--- config.mk ---
export PLATFORM = asap7
export DESIGN_NAME = hart_rate_meter
export DESIGN_NICKNAME = d
export VERILOG_FILES = /design/src/rtl/hart_pkg.sv /design/src/rtl/beat_edge_detect.sv /design/src/rtl/hart_rate_meter.sv
export SDC_FILE = /design/constraint.sdc
export NUM_CORES = 1
export LEC_CHECK = 0
export ABC_CLOCK_PERIOD_IN_PS = 320
export BUFFER_PORTS_ARGS = -buffer_cell BUFx4_ASAP7_75t_R
export CELL_PAD_IN_SITES_DETAIL_PLACEMENT = 0
export CELL_PAD_IN_SITES_GLOBAL_PLACEMENT = 1
export CORE_MARGIN = 2.5
export CORE_UTILIZATION = 48
export CORNER = BC
export CTS_BUF_LIST = BUFx4_ASAP7_75t_R BUFx8_ASAP7_75t_R
export CTS_CLUSTER_DIAMETER = 25
export DETAILED_ROUTE_END_ITERATION = 16
export MAX_ROUTING_LAYER = M5
export PLACE_DENSITY_LB_ADDON = 0.15
export SLEW_MARGIN = 25
export SYNTH_ARGS = -nofsm -noshare
export SYNTH_HDL_FRONTEND = slang
export SYNTH_SLANG_ARGS = --single-unit
--- constraint.sdc ---
# times in ps, capacitances in fF
create_clock -name clk -period 320 [get_ports clk]
set_input_delay 16 -clock clk [delete_from_list [all_inputs] [get_ports clk]]
set_output_delay 16 -clock clk [all_outputs]
set_load 0.5 [all_outputs]
--- src/rtl/hart_pkg.sv ---
// hart_pkg: constants and types shared by the heart-rate meter and the
// delta-stress comparator.
//   HART_W     width of the published heart-rate value
//   HART_MAX   saturation ceiling of hart
//   HIST_DEPTH number of windows averaged
//   BEATCNT_W  width of the per-window beat counter and history entries
package hart_pkg;
  localparam int HART_W     = 6;
  localparam int HART_MAX   = 63;
  localparam int HIST_DEPTH = 4;
  localparam int BEATCNT_W  = 8;
  localparam int SUM_W      = BEATCNT_W + $clog2(HIST_DEPTH);

  typedef struct packed {
    logic [HART_W-1:0] hart;
    logic              overflow;
    logic              lost;
  } hart_out_t;

  // Clamp a window average to the published range.
  function automatic logic [HART_W-1:0] sat_hart(input logic [BEATCNT_W-1:0] avg);
    return (avg > BEATCNT_W'(HART_MAX)) ? HART_W'(HART_MAX) : avg[HART_W-1:0];
  endfunction
endpackage

--- src/rtl/beat_edge_detect.sv ---
// beat_edge_detect: brings the asynchronous sensor pulse into the clk domain,
// detects its rising edge and applies a refractory hold-off so contact
// bounce and double peaks count as a single beat.
//   clk         system clock
//   resetSlower async active-high reset
//   beat        raw sensor pulse (asynchronous)
//   accepted    one-clk pulse per accepted beat, 3 clk after the beat rises
module beat_edge_detect
  import hart_pkg::*;
#(
  parameter int REFRACT_CYC = 200
) (
  input  logic clk,
  input  logic resetSlower,
  input  logic beat,
  output logic accepted
);
  localparam int RW = (REFRACT_CYC > 1) ? $clog2(REFRACT_CYC) : 1;

  logic          s1, s2, s3;
  logic [RW-1:0] refr_cnt;
  logic          rise, idle;

  assign rise = s2 & ~s3;
  assign idle = (refr_cnt == '0);

  always_ff @(posedge clk or posedge resetSlower) begin
    if (resetSlower) begin
      s1       <= 1'b0;
      s2       <= 1'b0;
      s3       <= 1'b0;
      accepted <= 1'b0;
      refr_cnt <= '0;
    end else begin
      s1       <= beat;
      s2       <= s1;
      s3       <= s2;
      accepted <= rise & idle;
      // Load on acceptance so the next edge needs REFRACT_CYC clocks of spacing.
      if (rise && idle)
        refr_cnt <= RW'(REFRACT_CYC - 1);
      else if (!idle)
        refr_cnt <= refr_cnt - 1'b1;
    end
  end
endmodule

--- src/rtl/hart_rate_meter.sv ---
// hart_rate_meter: counts accepted heartbeats per measurement window (a fixed
// number of slow_tick pulses), averages the last HIST_DEPTH windows and
// publishes a saturated rate with overflow and sensor-loss flags.
//   clk         system clock
//   resetSlower async active-high reset
//   slow_tick   one-clk time-base enable
//   beat        raw sensor pulse (asynchronous)
//   hart        averaged rate, saturated to HART_MAX, 0 while lost
//   hart_valid  one-clk pulse on the cycle after each window close
//   overflow    published hart was clamped
//   lost        LOSS_WINDOWS or more consecutive empty windows
module hart_rate_meter
  import hart_pkg::*;
#(
  parameter int REFRACT_CYC  = 200,
  parameter int WINDOW_TICKS = 15,
  parameter int LOSS_WINDOWS = 2
) (
  input  logic              clk,
  input  logic              resetSlower,
  input  logic              slow_tick,
  input  logic              beat,
  output logic [HART_W-1:0] hart,
  output logic              hart_valid,
  output logic              overflow,
  output logic              lost
);
  localparam logic [7:0] TICK_LAST = 8'(WINDOW_TICKS - 1);
  localparam logic [2:0] EMPTY_MAX = '1;

  logic                                  accepted;
  logic                                  close;
  logic [7:0]                            tick_cnt;
  logic [BEATCNT_W-1:0]                  beat_cnt;
  logic [HIST_DEPTH-1:0][BEATCNT_W-1:0]  hist, hist_nxt;
  logic [2:0]                            empty_cnt, empty_nxt;
  logic [SUM_W-1:0]                      sum;
  logic [BEATCNT_W-1:0]                  avg;
  hart_out_t                             res_nxt, res_q;

  beat_edge_detect #(.REFRACT_CYC(REFRACT_CYC)) u_edge (
    .clk         (clk),
    .resetSlower (resetSlower),
    .beat        (beat),
    .accepted    (accepted)
  );

  // The result is computed from the post-shift history so it can be
  // registered on the close edge and appear exactly one clk after close.
  always_comb begin
    close    = slow_tick && (tick_cnt == TICK_LAST);
    hist_nxt = {hist[HIST_DEPTH-2:0], beat_cnt};
    sum      = '0;
    for (int i = 0; i < HIST_DEPTH; i++)
      sum = sum + SUM_W'(hist_nxt[i]);
    avg = BEATCNT_W'(sum >> $clog2(HIST_DEPTH));

    if (beat_cnt != '0)
      empty_nxt = '0;
    else if (empty_cnt != EMPTY_MAX)
      empty_nxt = empty_cnt + 3'd1;
    else
      empty_nxt = empty_cnt;

    res_nxt.lost     = (empty_nxt >= 3'(LOSS_WINDOWS));
    res_nxt.overflow = !res_nxt.lost && (avg > BEATCNT_W'(HART_MAX));
    res_nxt.hart     = res_nxt.lost ? '0 : sat_hart(avg);
  end

  always_ff @(posedge clk or posedge resetSlower) begin
    if (resetSlower) begin
      tick_cnt   <= '0;
      beat_cnt   <= '0;
      hist       <= '0;
      empty_cnt  <= '0;
      res_q      <= '0;
      hart_valid <= 1'b0;
    end else begin
      hart_valid <= close;
      if (close)
        tick_cnt <= '0;
      else if (slow_tick)
        tick_cnt <= tick_cnt + 8'd1;

      if (close) begin
        // An edge landing on the close cycle opens the new window.
        beat_cnt  <= accepted ? BEATCNT_W'(1) : '0;
        hist      <= hist_nxt;
        empty_cnt <= empty_nxt;
        res_q     <= res_nxt;
      end else if (accepted && beat_cnt != '1) begin
        beat_cnt <= beat_cnt + 1'b1;
      end
    end
  end

  assign hart     = res_q.hart;
  assign overflow = res_q.overflow;
  assign lost     = res_q.lost;
endmodule

After elaboration in Yosys (flattened, before gate mapping):

Index checks and enable logic that the tools add are counted.

* flip-flop bits (word level): 64
* output and inout port bits: 9
* logic and storage cells: 51

* add/subtract/negate cells: 7
* magnitude comparators: 2
* eq/ne operators: 4
* muxes and demuxes: 11
* bitwise gates (word level): 3
* reduce and logical (&&, ||, !) cells: 9

Operator list (number)
* $mux 8: 6
* $add 8x1->8 const B: 2
* $mux 6: 2
* $add 10x8->10: 1
* $add 9x8->10: 1
* $add 8x8->9: 1
* $eq 8x4->1 const B: 1
* $gt 8x6->1 const B: 1
* $logic_not 8->1: 1
* $ne 8x8->1 const B: 1
* $reduce_bool 8->1: 1
* $sub 8x1->8 const B: 1
* $mux 3: 2
* $logic_and 1x1->1: 4
* $reduce_bool 2->1: 2
* $add 3x1->3 const B: 1
* $ge 3x2->1 const B: 1
* $ne 3x3->1 const B: 1
* $and 1x1->1: 2
* $ne 2x2->1 const B: 1
* $logic_not 1->1: 1
* $mux 1: 1
* $not 1->1: 1

Longest topological paths before layout:

Gate-level depths: netlist of the first run.

* word-level depth: 6
* mapped depth: 13

Hierarchy:

Synthesis of the first run repeated with hierarchy kept, for this count alone.

* cell total of the unflattened synthesis: 347
* area, all modules: 51.861 um2

By module, submodules not included
* hart_rate_meter: instances 1, cells an instance 301, area an instance 44.046 um2, seq. area each 19.712 um2
* beat_edge_detect: instances 1, cells an instance 46, area an instance 7.815 um2, seq. area each 4.549 um2

Worst setup path after synthesis of the first run:

OpenSTA, ideal clock, no wires.

* path kind: reg2reg
* start point: reg beat_cnt[5]
* end point: reg res_q, in the netlist hart[2]
* setup time: 15.6 ps
* arrival: 337.2 ps
* setup slack: -32.8 ps
* stages on the path, launching flop included: 11
* clock period less this slack: 352.8 ps
* path through: DFFASRHQNx1 -> INVx1 -> FAx1 -> INVx1 -> FAx1 -> OA22x2 -> OR4x1 -> OA211x2 -> OR2x2 -> OA211x2 -> OAI21x1

* longest elaborated chain between the ends: 6

Ends and longest elaborated chain
* start, declared: RTL line hart_rate_meter.sv:34 `logic [BEATCNT_W-1:0] beat_cnt;`
* start signal, assigned: RTL line hart_rate_meter.sv:87 `beat_cnt <= accepted ? BEATCNT_W'(1) : '0;`
* start signal, assigned: RTL line hart_rate_meter.sv:92 `beat_cnt <= beat_cnt + 1'b1;`
* $add 8x8->9: RTL line hart_rate_meter.sv:55 `sum = sum + SUM_W'(hist_nxt[i]);`
* $add 9x8->10: RTL line hart_rate_meter.sv:55
* $add 10x8->10: RTL line hart_rate_meter.sv:55
* $gt 8x6->1: RTL line hart_pkg.sv:22 `return (avg > BEATCNT_W'(HART_MAX)) ? HART_W'(HART_MAX) : avg[HART_W-1:0];`
* $mux 6: RTL line hart_pkg.sv:22
* $mux 6 (*): RTL line hart_rate_meter.sv:67 `res_nxt.hart = res_nxt.lost ? '0 : sat_hart(avg);`
* end signal, assigned: RTL line hart_rate_meter.sv:90 `res_q <= res_nxt;`
* end, declared: RTL line hart_rate_meter.sv:39 `hart_out_t res_nxt, res_q;`

Every way passes the cells marked *; elsewhere a longest branch is shown, timed or not.
A chain may end at the register's enable or synchronous reset.

Worst setup path after layout of the first run:

* start point: reg hist[1] (netlist bit)
* end point: reg res_q, in the netlist hart[5]

* longest elaborated chain between the ends: 6

Ends and longest elaborated chain
* start, declared: RTL line hart_rate_meter.sv:35 `logic [HIST_DEPTH-1:0][BEATCNT_W-1:0] hist, hist_nxt;`
* start signal, assigned: RTL line hart_rate_meter.sv:88 `hist <= hist_nxt;`
* $add 8x8->9 (*): RTL line hart_rate_meter.sv:55
* $add 9x8->10 (*): RTL line hart_rate_meter.sv:55
* $add 10x8->10 (*): RTL line hart_rate_meter.sv:55
* $gt 8x6->1: RTL line hart_pkg.sv:22
* $mux 6 (*): RTL line hart_pkg.sv:22
* $mux 6 (*): RTL line hart_rate_meter.sv:67

Marked as above.

==> impl_metrics.yaml, run 1 <==
sta:
  timing.fmax_mhz: 3050
  worst_hold_slack_ps: 5.29
  clock-skew-final_ps: 2.81
  slew_headroom: 0.366
  slew_violations: 0
  finalHoldViolCount: 0
  rsz0062_at_grt: "yes"
  fin_ws_ps: -7.68
  fin_crit_ps: 328
  worst_slew_pin_slew_ps: 203
  finalCritPeriodShare: 1.02
  setup_viol: 7
clock_network:
  clock_latency_ps: 46
  cts-root-to-sink-buffers: 2
  clkTransAtPathRegs_ps: 16
  clock-sinks: 64
  cts_buffers: 9
  cts-htree-levels: 3
  cts_tree: "built"
  cts_root_buf: "BUFx4"
route:
  route.m3.wl_um: 408
  vias: 3317
  wl_m2_um: 342
  drc_errors: 0
  routed_wl_um: 819
  wl_m4_um: 50
  wl_per_cell_um: 1.48
  ant_nets: 0
  via_per_inst: 5.98
  dr.pass1.iters: 2
  drt_iter0_drc: 87
die:
  die_w_um: 15.5
  die_area_um2: 239
  io_pins: 13
  initial_core_util: 0.492
  die_h_um: 15.5
  core.rowCount: 38
  core_region_area_um2: 107
grt:
  grt-ovfl-total: 0
  grt_max_degree: 65
  grt_pass1_vias: 3221
  grt.total_usage: 0.0577
  grt_pass1_wl_um: 1440
final_layout:
  area_growth_pct: 21.3
  finalInstanceArea_um2: 63.8
  fillers: 575
  antenna_cells: 0
  layout.nets: 494
  drive_above_1_share: 0.357
worst_setup_path:
  worst_ep_arrival_time_ps: 360
  cp-start-kind: "register"
  path_max_fanout: 3
  required_ps: 352
  path_class: "register to register"
  cp-end-kind: "register"
yosys:
  yosys_warnings: 1
  synth_comb_area_leader: "compound AO/OA/AOI/OAI gates"
  syn-instance-count: 351
  ys_seq_elements: 64
  post_synth_num_cell_types: 33
  syn_avg_cell_area_um2: 0.150
  yosysSeqAreaShare: 0.461
  synth_area_um2: 52.6
  synthAdderAreaFrac: 0.0671
  synth_compound_area_frac: 0.182
  synthXorXnorAreaFrac: 0.0640
  post_synth_and_or_nand_nor_area_fraction: 0.155
outcome:
  violations: "setup timing"
  status: "complete, but fails checks"
place:
  pre_cts_slack_ps: -27.1
  dpl_cell_area_um2: 60.8
  dp_hpwl_um: 592
  port-buffer-count: 12
  routabilityCongestion: 0.566
job:
  drv_cap: 0
worst_hold_path:
  hp-class: "primary input to register"
-- path summary, 6_finish.rpt --
| kind | from | to | slack (ps) | cells past startpoint |
|---|---|---|---|---|
| max | hist[1] | hart[5] | -8 | 13 |
| min | slow_tick | tick_cnt[0] | 5 | 4 |
| max reg2reg | hist[1] | hart[5] | -8 | 13 |
| min reg2reg | u_edge.s1 | u_edge.s2 | 32 | 1 |
| max in group asynchronous | resetSlower | hart[2] | 260 | 2 |
| min in group asynchronous | resetSlower | hist[5] | 22 | 2 |
-- cell type report --
class	count	area, µm²	share of cell area
repair buffers	61	5.57	0.0873
multi-input cells	214	24.6	0.386
clock inverters	3	0.204	0.00320
tie cells	64	2.80	0.0439
inverters	60	2.76	0.0432
clock buffers	13	1.40	0.0219
well taps	76	2.22	0.0347
flip-flops and latches	64	24.3	0.380
-- Yosys cell counts --
| cell type | n | area share |
|---|---|---|
| OR5x1 | 1 | 0.0022 |
| INVx1 | 59 | 0.049 |
| NOR2x1 | 6 | 0.010 |
| DFFASRHQNx1 | 64 | 0.46 |
| AND2x2 | 12 | 0.020 |
| XOR2x2 | 10 | 0.030 |
| OR3x1 | 12 | 0.020 |
| OR4x1 | 1 | 0.0019 |
| TIEHIx1 | 1 | 0.00083 |
| OA22x2 | 3 | 0.0083 |
| OR2x2 | 9 | 0.015 |
| AND4x1 | 7 | 0.014 |
| AOI211x1 | 2 | 0.0067 |
| AOI22x1 | 1 | 0.0028 |
| INVx4 | 1 | 0.0017 |
| AOI21x1 | 9 | 0.020 |
| AND5x1 | 1 | 0.0022 |
| BUFx3 | 1 | 0.0017 |
| MAJx2 | 2 | 0.0050 |
| XNOR2x2 | 11 | 0.034 |
| OA21x2 | 29 | 0.056 |
| BUFx6f | 2 | 0.0055 |
| FAx1 | 16 | 0.062 |
| OAI22x1 | 5 | 0.014 |
| OA211x2 | 11 | 0.024 |
| AO22x1 | 2 | 0.0050 |
| NAND2x1 | 31 | 0.052 |
| AO32x1 | 1 | 0.0022 |
| AO221x1 | 2 | 0.0055 |
| AND3x1 | 11 | 0.018 |
| BUFx2 | 9 | 0.012 |
| AO21x1 | 9 | 0.015 |
| OAI21x1 | 10 | 0.022 |
-- placed cells by master, fill, tap and decap left out, types with 2 or more instances in the layout --
cell type	instances
BUFx3	43
INVx4	2
AOI211x1	2
BUFx6f	2
AO221x1	2
DFFASRHQNx1	64
NAND2x1	31
AO22x1	2
XOR2x2	10
XNOR2x2	11
OR3x1	12
MAJx2	2
OAI22x1	5
FAx1	16
AND4x1	7
OA21x2	29
BUFx2	4
AOI21x1	9
TIEHIx1	64
OA22x2	3
INVx1	53
AND2x2	12
OA211x2	11
OAI21x1	10
NOR2x1	6
AO21x1	9
OR2x2	9
INVx2	8
AND3x1	11
BUFx4	24
-- per-layer routing --
metal / global-route usage / share of wire
M3: 0.0845 / 0.50
M7: - / 0
M5: 0.0132 / 0.021
M4: 0.0136 / 0.061
M2: 0.105 / 0.42
M6: - / 0
-- cells by family after synthesis --
family | Yosys count
flip-flops | 64
AO/OA/AOI/OAI | 84
buffers and inverters | 72
AND/OR/NAND/NOR | 91
other | 1
XOR/XNOR | 21
adder cells (fa/ha/maj) | 18
-- through the flow --
| step | TNS [ps] | std cells | utilization |
|---|---|---|---|
| after global placement | -108 | 524 | 0.569 |
| after floorplan | -101 | 414 | - |
| final | -31.2 | 555 | 0.597 |
| after global routing | -116 | 555 | 0.597 |
| after detailed placement | -136 | 524 | 0.569 |
| after CTS | -18.9 | 551 | 0.594 |
-- state kept, by name (all words and copies together) (netlist names) --
name / count
hist: 24
hart: 6
u_edge.refr_cnt: 8
hart_valid: 1
u_edge.s2: 1
u_edge.s3: 1
tick_cnt: 8
beat_cnt: 8
u_edge.s1: 1
overflow: 1
lost: 1
u_edge.accepted: 1
empty_cnt: 3
-- critical path, cell delays in order (launching register included) --
cell and delay, ps:
DFFASRHQNx1 48, INVx2 12, FAx1 28, INVx1 13, FAx1 39, NOR2x1 14
AND2x2 19, FAx1 19, MAJx2 26, OA211x2 23, AOI211x1 12, XNOR2x2 26
OA211x2 27, AOI21x1 9
-- what timing repair did --
action | in CTS | in global routing
hold buffers | 4 | 0
pin swaps | 5 | 3
gates resized for setup | 4 | 0
gates cloned | 0 | 0
endpoints found under the hold margin | 3 | 0
setup buffers | 7 | 4
setup endpoints to repair | 7 | 7
Power of run 1 is not shown: default switching activity piles up to over one toggle a cycle in this logic, so the estimate is an artifact.
==> run 2: changes to the inputs <==
--- a/config.mk
+++ b/config.mk
@@ -5,12 +5,13 @@
 export SDC_FILE = /design/constraint.sdc
 export NUM_CORES = 1
 export LEC_CHECK = 0
+export ABC_AREA = 1
 export ABC_CLOCK_PERIOD_IN_PS = 320
 export BUFFER_PORTS_ARGS = -buffer_cell BUFx4_ASAP7_75t_R
 export CELL_PAD_IN_SITES_DETAIL_PLACEMENT = 0
 export CELL_PAD_IN_SITES_GLOBAL_PLACEMENT = 1
 export CORE_MARGIN = 2.5
-export CORE_UTILIZATION = 48
+export CORE_UTILIZATION = 47
 export CORNER = BC
 export CTS_BUF_LIST = BUFx4_ASAP7_75t_R BUFx8_ASAP7_75t_R
 export CTS_CLUSTER_DIAMETER = 25
==> impl_metrics.yaml, run 2 <==
outcome:
  status: "finished clean"
route:
  vias: 3403
  wl_per_cell_um: 1.45
  drt_iter0_drc: 67
  drc_errors: 0
  dr.pass1.iters: 4
  ant_nets: 0
  wl_m2_um: 364
  route.m3.wl_um: 430
  via_per_inst: 5.79
  wl_m4_um: 40
  routed_wl_um: 853
final_layout:
  finalInstanceArea_um2: 65.5
  stdcell_count: 588
  largest-register: "hist"
  final_cell_mix: "68 x INVx1, 64 x DFFASRHQNx1, 64 x TIEHIx1"
  layout.nets: 526
  post-route-util: 0.579
  area_growth_pct: 18.8
  final_common_cell: "INVx1"
  fillers: 632
  drive_above_1_share: 0.251
  antenna_cells: 0
  largest_reg_flops: 24
yosys:
  synth_area_um2: 55.2
  yosysSeqAreaShare: 0.440
  synth_area_leader_cell: "DFFASRHQNx1"
  synth_most_common_cell: "INVx1"
  synth_area_leaders: "DFFASRHQNx1 44%, NOR2x1 8.7%, FAx1 5.9%"
  post_synth_num_cell_types: 29
  syn_avg_cell_area_um2: 0.141
  async_flop_share: 1.00
  synth_common_cells: "72 x INVx1, 64 x DFFASRHQNx1, 55 x NOR2x1"
  yosys_warnings: 1
  ys_seq_elements: 64
  yosysTopAreaCellShare: 0.440
  syn-instance-count: 392
  ys.flop_type: "DFFASRHQNx1"
clock_network:
  clock_latency_ps: 46
  clock-sinks: 64
  cts_buffers: 9
  cts-root-to-sink-buffers: 2
  clkTransAtPathRegs_ps: 15
  cts-htree-levels: 3
  cts_tree: "built"
  cts_root_buf: "BUFx4"
die:
  initial_core_util: 0.487
  core_region_area_um2: 113
  die_h_um: 15.8
  die_w_um: 15.8
  die_area_um2: 251
  io_pins: 13
  core.rowCount: 39
sta:
  fin_ws_ps: 10.1
  slew_headroom: 0.332
  finalHoldViolCount: 0
  clock-skew-final_ps: 3.15
  worst_slew_pin_slew_ps: 214
  setup_viol: 0
  slew_violations: 0
  timing.fmax_mhz: 3230
  rsz0062_at_grt: "yes"
  fin_crit_ps: 310
  finalCritPeriodShare: 0.968
place:
  port-buffer-count: 12
  pre_cts_slack_ps: -0.643
  dpl_cell_area_um2: 62.4
  dp.cells: 556
  routabilityCongestion: 0.564
  dp_hpwl_um: 629
worst_setup_path:
  cp_slowest_cell: "FAx1"
  path_max_fanout: 7
  crit_family: "adder cells"
  required_ps: 351
  path_common_cell: "OAI21x1"
  worst_ep_arrival_time_ps: 341
  cp-end-kind: "register"
  path_class: "register to register"
  slowest_delay_ps: 55
  cp_cell_sequence: "INVx2, FAx1, INVx1, FAx1, BUFx3, NOR2x1, INVx1, OAI21x1, AOI21x1, NOR2x1, OAI21x1, NAND2x1, OAI21x1, NAND2x1"
  cp-start-kind: "register"
  crit_buf_inv: 4
grt:
  grt-ovfl-total: 0
  grt_pass1_vias: 3179
  grt_max_degree: 65
  grt_pass1_wl_um: 1470
  grt.total_usage: 0.0573
pwr:
  ir_drop_mv: 7.13
  power.density_nw_per_um2: 18500
  p_leak_nw: 37.4
job:
  drv_cap: 0
worst_hold_path:
  hp-class: "primary input to register"
[run 2: cell types whose count changed after synthesis, sizes merged, moves of 8 or more]
cell,before,now
OR3,12,0
INV,60,81
NOR2,6,55
OA21,29,12
AOI21,9,17
AO21,9,35
OA211,11,0
[run 2: area by class of cell]
cell class | count | area (µm²) | area share
Timing Repair Buffer | 47 | 4.23 | 0.0645
Sequential cell | 64 | 24.3 | 0.370
Multi-Input combinational cell | 239 | 26.6 | 0.406
Tap cell | 78 | 2.27 | 0.0347
Clock inverter | 3 | 0.190 | 0.00289
Clock buffer | 12 | 1.44 | 0.0220
Inverter | 81 | 3.76 | 0.0574
Tie cell | 64 | 2.80 | 0.0427
[run 2: worst register-to-register path: stages (launching register included)]
cell and delay (ps):
DFFASRHQNx1 48, INVx2 13, FAx1 29, INVx1 13, FAx1 56, BUFx3 23
NOR2x1 11, INVx1 10, OAI21x1 7, AOI21x1 13, NOR2x1 11, OAI21x1 9
NAND2x1 10, OAI21x1 22, NAND2x1 19
[run 2: cell families after synthesis]
kind of cell / synth area share
AO/OA/AOI/OAI: 0.152
XOR/XNOR: 0.0611
adder cells (fa/ha/maj): 0.0592
buffers and inverters: 0.0775
flip-flops: 0.440
other: 0.000793
AND/OR/NAND/NOR: 0.210
[run 2: timing repair]
| action | in CTS | in global routing |
|---|---|---|
| hold buffers | 4 | 0 |
| endpoints found under the setup margin | 7 | 7 |
| pin swaps | 2 | 12 |
| endpoints found under the hold margin | 2 | 0 |
| resized for setup | 0 | 2 |
| setup buffers | 2 | 11 |
[run 2: layer usage]
layer,vias up,track usage,part of all wire
M2,1983,0.103,0.43
M4,20,0.0118,0.047
M7,-,-,0
M3,78,0.0860,0.50
M6,0,-,0
M5,0,0.0135,0.020
M1,1322,-,-
[run 2: path summary, 6_finish.rpt]
check,startpoint,end,slack (ps),cells past startpoint
worst min register to register,u_edge.s1,u_edge.s2,31,1
max in group asynchronous,resetSlower,overflow,256,2
worst min-delay path,slow_tick,tick_cnt[0],9,4
worst max-delay path,hist[10],hart[1],10,14
min in group asynchronous,resetSlower,tick_cnt[0],20,2
worst max register to register,hist[10],hart[1],10,14
[run 2: stage by stage]
stage          hold slack (ps)  power [W]  TNS [ps]
3_5_place_dp              22.4   0.000953     -1.01
4_1_cts                   7.51    0.00118         0
5_1_grt                   6.96    0.00126     -34.0
2_1_floorplan             6.03   0.000875         0
3_3_place_gp              22.4   0.000947         0
6_report                  8.94    0.00121         0
[run 2: where the power goes]
part / internal, W / total, W / switching (W)
clock network: 0.000112 / 0.000218 / 0.000105
registers: 0.000336 / 0.000388 / 0.0000520
logic: 0.000301 / 0.000608 / 0.000307
total: 0.000749 / 0.00121 / 0.000464
Power figures use the tool's default switching activity.
==> run 3: changes to the inputs <==
--- a/config.mk
+++ b/config.mk
@@ -10,6 +10,7 @@
 export BUFFER_PORTS_ARGS = -buffer_cell BUFx4_ASAP7_75t_R
 export CELL_PAD_IN_SITES_DETAIL_PLACEMENT = 0
 export CELL_PAD_IN_SITES_GLOBAL_PLACEMENT = 1
+export CORE_ASPECT_RATIO = 0.75
 export CORE_MARGIN = 2.5
 export CORE_UTILIZATION = 47
 export CORNER = BC
==> impl_metrics.yaml, run 3 (same netlist as run 2, synthesis figures left out) <==
final_layout:
  largest_reg_flops: 24
  seqCellArea_um2: 24.3
  final_cell_mix: "68 x INVx1, 64 x DFFASRHQNx1, 64 x TIEHIx1"
  multi_input_area_um2: 26.6
  fillers: 644
  antenna_cells: 0
  final_common_cell: "INVx1"
  largest-register: "hist"
  stdcell_count: 579
  finalInstanceArea_um2: 65.2
  layout.nets: 528
  area_growth_pct: 18.3
  drive_above_1_share: 0.252
job:
  drv_cap: 0
worst_hold_path:
  hp-class: "primary input to register"
die:
  core.rowCount: 34
  die_w_um: 17.5
  core_region_area_um2: 114
  io_pins: 13
  die_h_um: 14.4
  die_area_um2: 252
  initial_core_util: 0.484
worst_setup_path:
  cp-end-kind: "register"
  cp_slowest_cell: "FAx1"
  path_class: "register to register"
  worst_ep_arrival_time_ps: 343
  path_max_fanout: 7
  required_ps: 351
  crit_buf_inv: 4
  slowest_delay_ps: 61
  cp-start-kind: "register"
  crit_family: "adder cells"
  cp_cell_sequence: "INVx1, FAx1, INVx1, FAx1, BUFx3, NOR2x1, OA21x2, AOI21x1, INVx1, OAI21x1, NAND2x1, OAI21x1, NAND2x1"
  path_common_cell: "INVx1"
clock_network:
  cts_tree: "built"
  clkTransAtPathRegs_ps: 14
  cts-root-to-sink-buffers: 2
  cts_root_buf: "BUFx4"
  clock-sinks: 64
  cts_buffers: 9
  cts-htree-levels: 3
  clock_latency_ps: 46
sta:
  timing.fmax_mhz: 3210
  slew_violations: 0
  rsz0062_at_grt: "yes"
  finalHoldViolCount: 0
  slew_headroom: 0.299
  finalCritPeriodShare: 0.973
  fin_ws_ps: 8.55
  worst_slew_pin_slew_ps: 224
  clock-skew-final_ps: 2.67
  fin_crit_ps: 311
  setup-tns-final_ps: 0
  setup_viol: 0
pwr:
  power.density_nw_per_um2: 18200
  p_leak_nw: 37.5
  total_power_w: 0.00119
  ir_drop_mv: 3.99
route:
  wl_m2_um: 355
  wl_per_cell_um: 1.45
  via_per_inst: 5.79
  ant_nets: 0
  drc_errors: 0
  dr.pass1.iters: 3
  drt_iter0_drc: 54
  routed_wl_um: 837
  route.m3.wl_um: 418
  wl_m4_um: 52
  vias: 3350
place:
  routabilityCongestion: 0.571
  dp.cells: 545
  dpl_cell_area_um2: 62.1
  dp_hpwl_um: 619
  port-buffer-count: 12
  pre_cts_slack_ps: -2.74
grt:
  grt_pass1_vias: 3102
  grt.total_usage: 0.0550
  grt_pass1_wl_um: 1410
  grt-ovfl-total: 0
  grt_max_degree: 65
outcome:
  status: "finished clean"
==> run 3: cell count changes in the layout (fill, tap and decap cells not counted) <==
| cell | change |
|---|---|
| INVx3 | -1 |
| BUFx3 | +2 |
| INVx2 | -1 |
| BUFx4 | +3 |
| BUFx8 | -2 |
==> run 3: path summary, 6_finish.rpt <==
kind,startpoint,endpoint,slack [ps],depth (start not counted)
min in group asynchronous,resetSlower,hart_valid,17,2
hold / removal,slow_tick,tick_cnt[0],9,4
setup reg to reg,hist[6],hart[5],9,13
setup / recovery,hist[6],hart[5],9,13
hold reg to reg,u_edge.s1,u_edge.s2,32,1
max in group asynchronous,resetSlower,u_edge.refr_cnt[0],249,2
==> run 3: per-stage QoR <==
step | utilization | hold slack, ps
floorplan | - | 6.03
global placement | 0.544 | 22.3
detailed placement | 0.544 | 22.4
CTS | 0.563 | 6.80
global route | 0.572 | 6.64
finish | 0.572 | 9.24
==> run 3: routing by layer <==
metal | part of all wire | GRT usage
M2 | 0.42 | 0.0994
M3 | 0.50 | 0.0808
M4 | 0.062 | 0.0162
M5 | 0.013 | 0.00952
M6 | 0 | -
M7 | 0 | -
==> run 3: power breakdown <==
group	total [W]	internal, W	switching, W
Clock	0.000204	0.000104	0.000100
Sequential	0.000387	0.000336	0.0000510
Combinational	0.000599	0.000298	0.000301
Total	0.00119	0.000738	0.000452
==> run 3: area by class of cell <==
class,count,share of cell area
Multi-Input combinational cell,239,0.407
Sequential cell,64,0.372
Timing Repair Buffer,49,0.0675
Inverter,81,0.0577
Tie cell,64,0.0429
Tap cell,68,0.0304
Clock buffer,13,0.0215
Clock inverter,1,0.000894
==> run 3: worst min-delay path: stages <==
cell	delay, ps
BUFx2	10
BUFx4	18
INVx1	7
AO21x1	15
==> run 3: repair_timing <==
action / CTS / global route
setup buffers: 4 / 12
resized for setup: 0 / 2
pin swaps: 5 / 12
setup endpoints to repair: 7 / 7
hold buffers: 4 / 0
hold endpoints to repair: 2 / 0
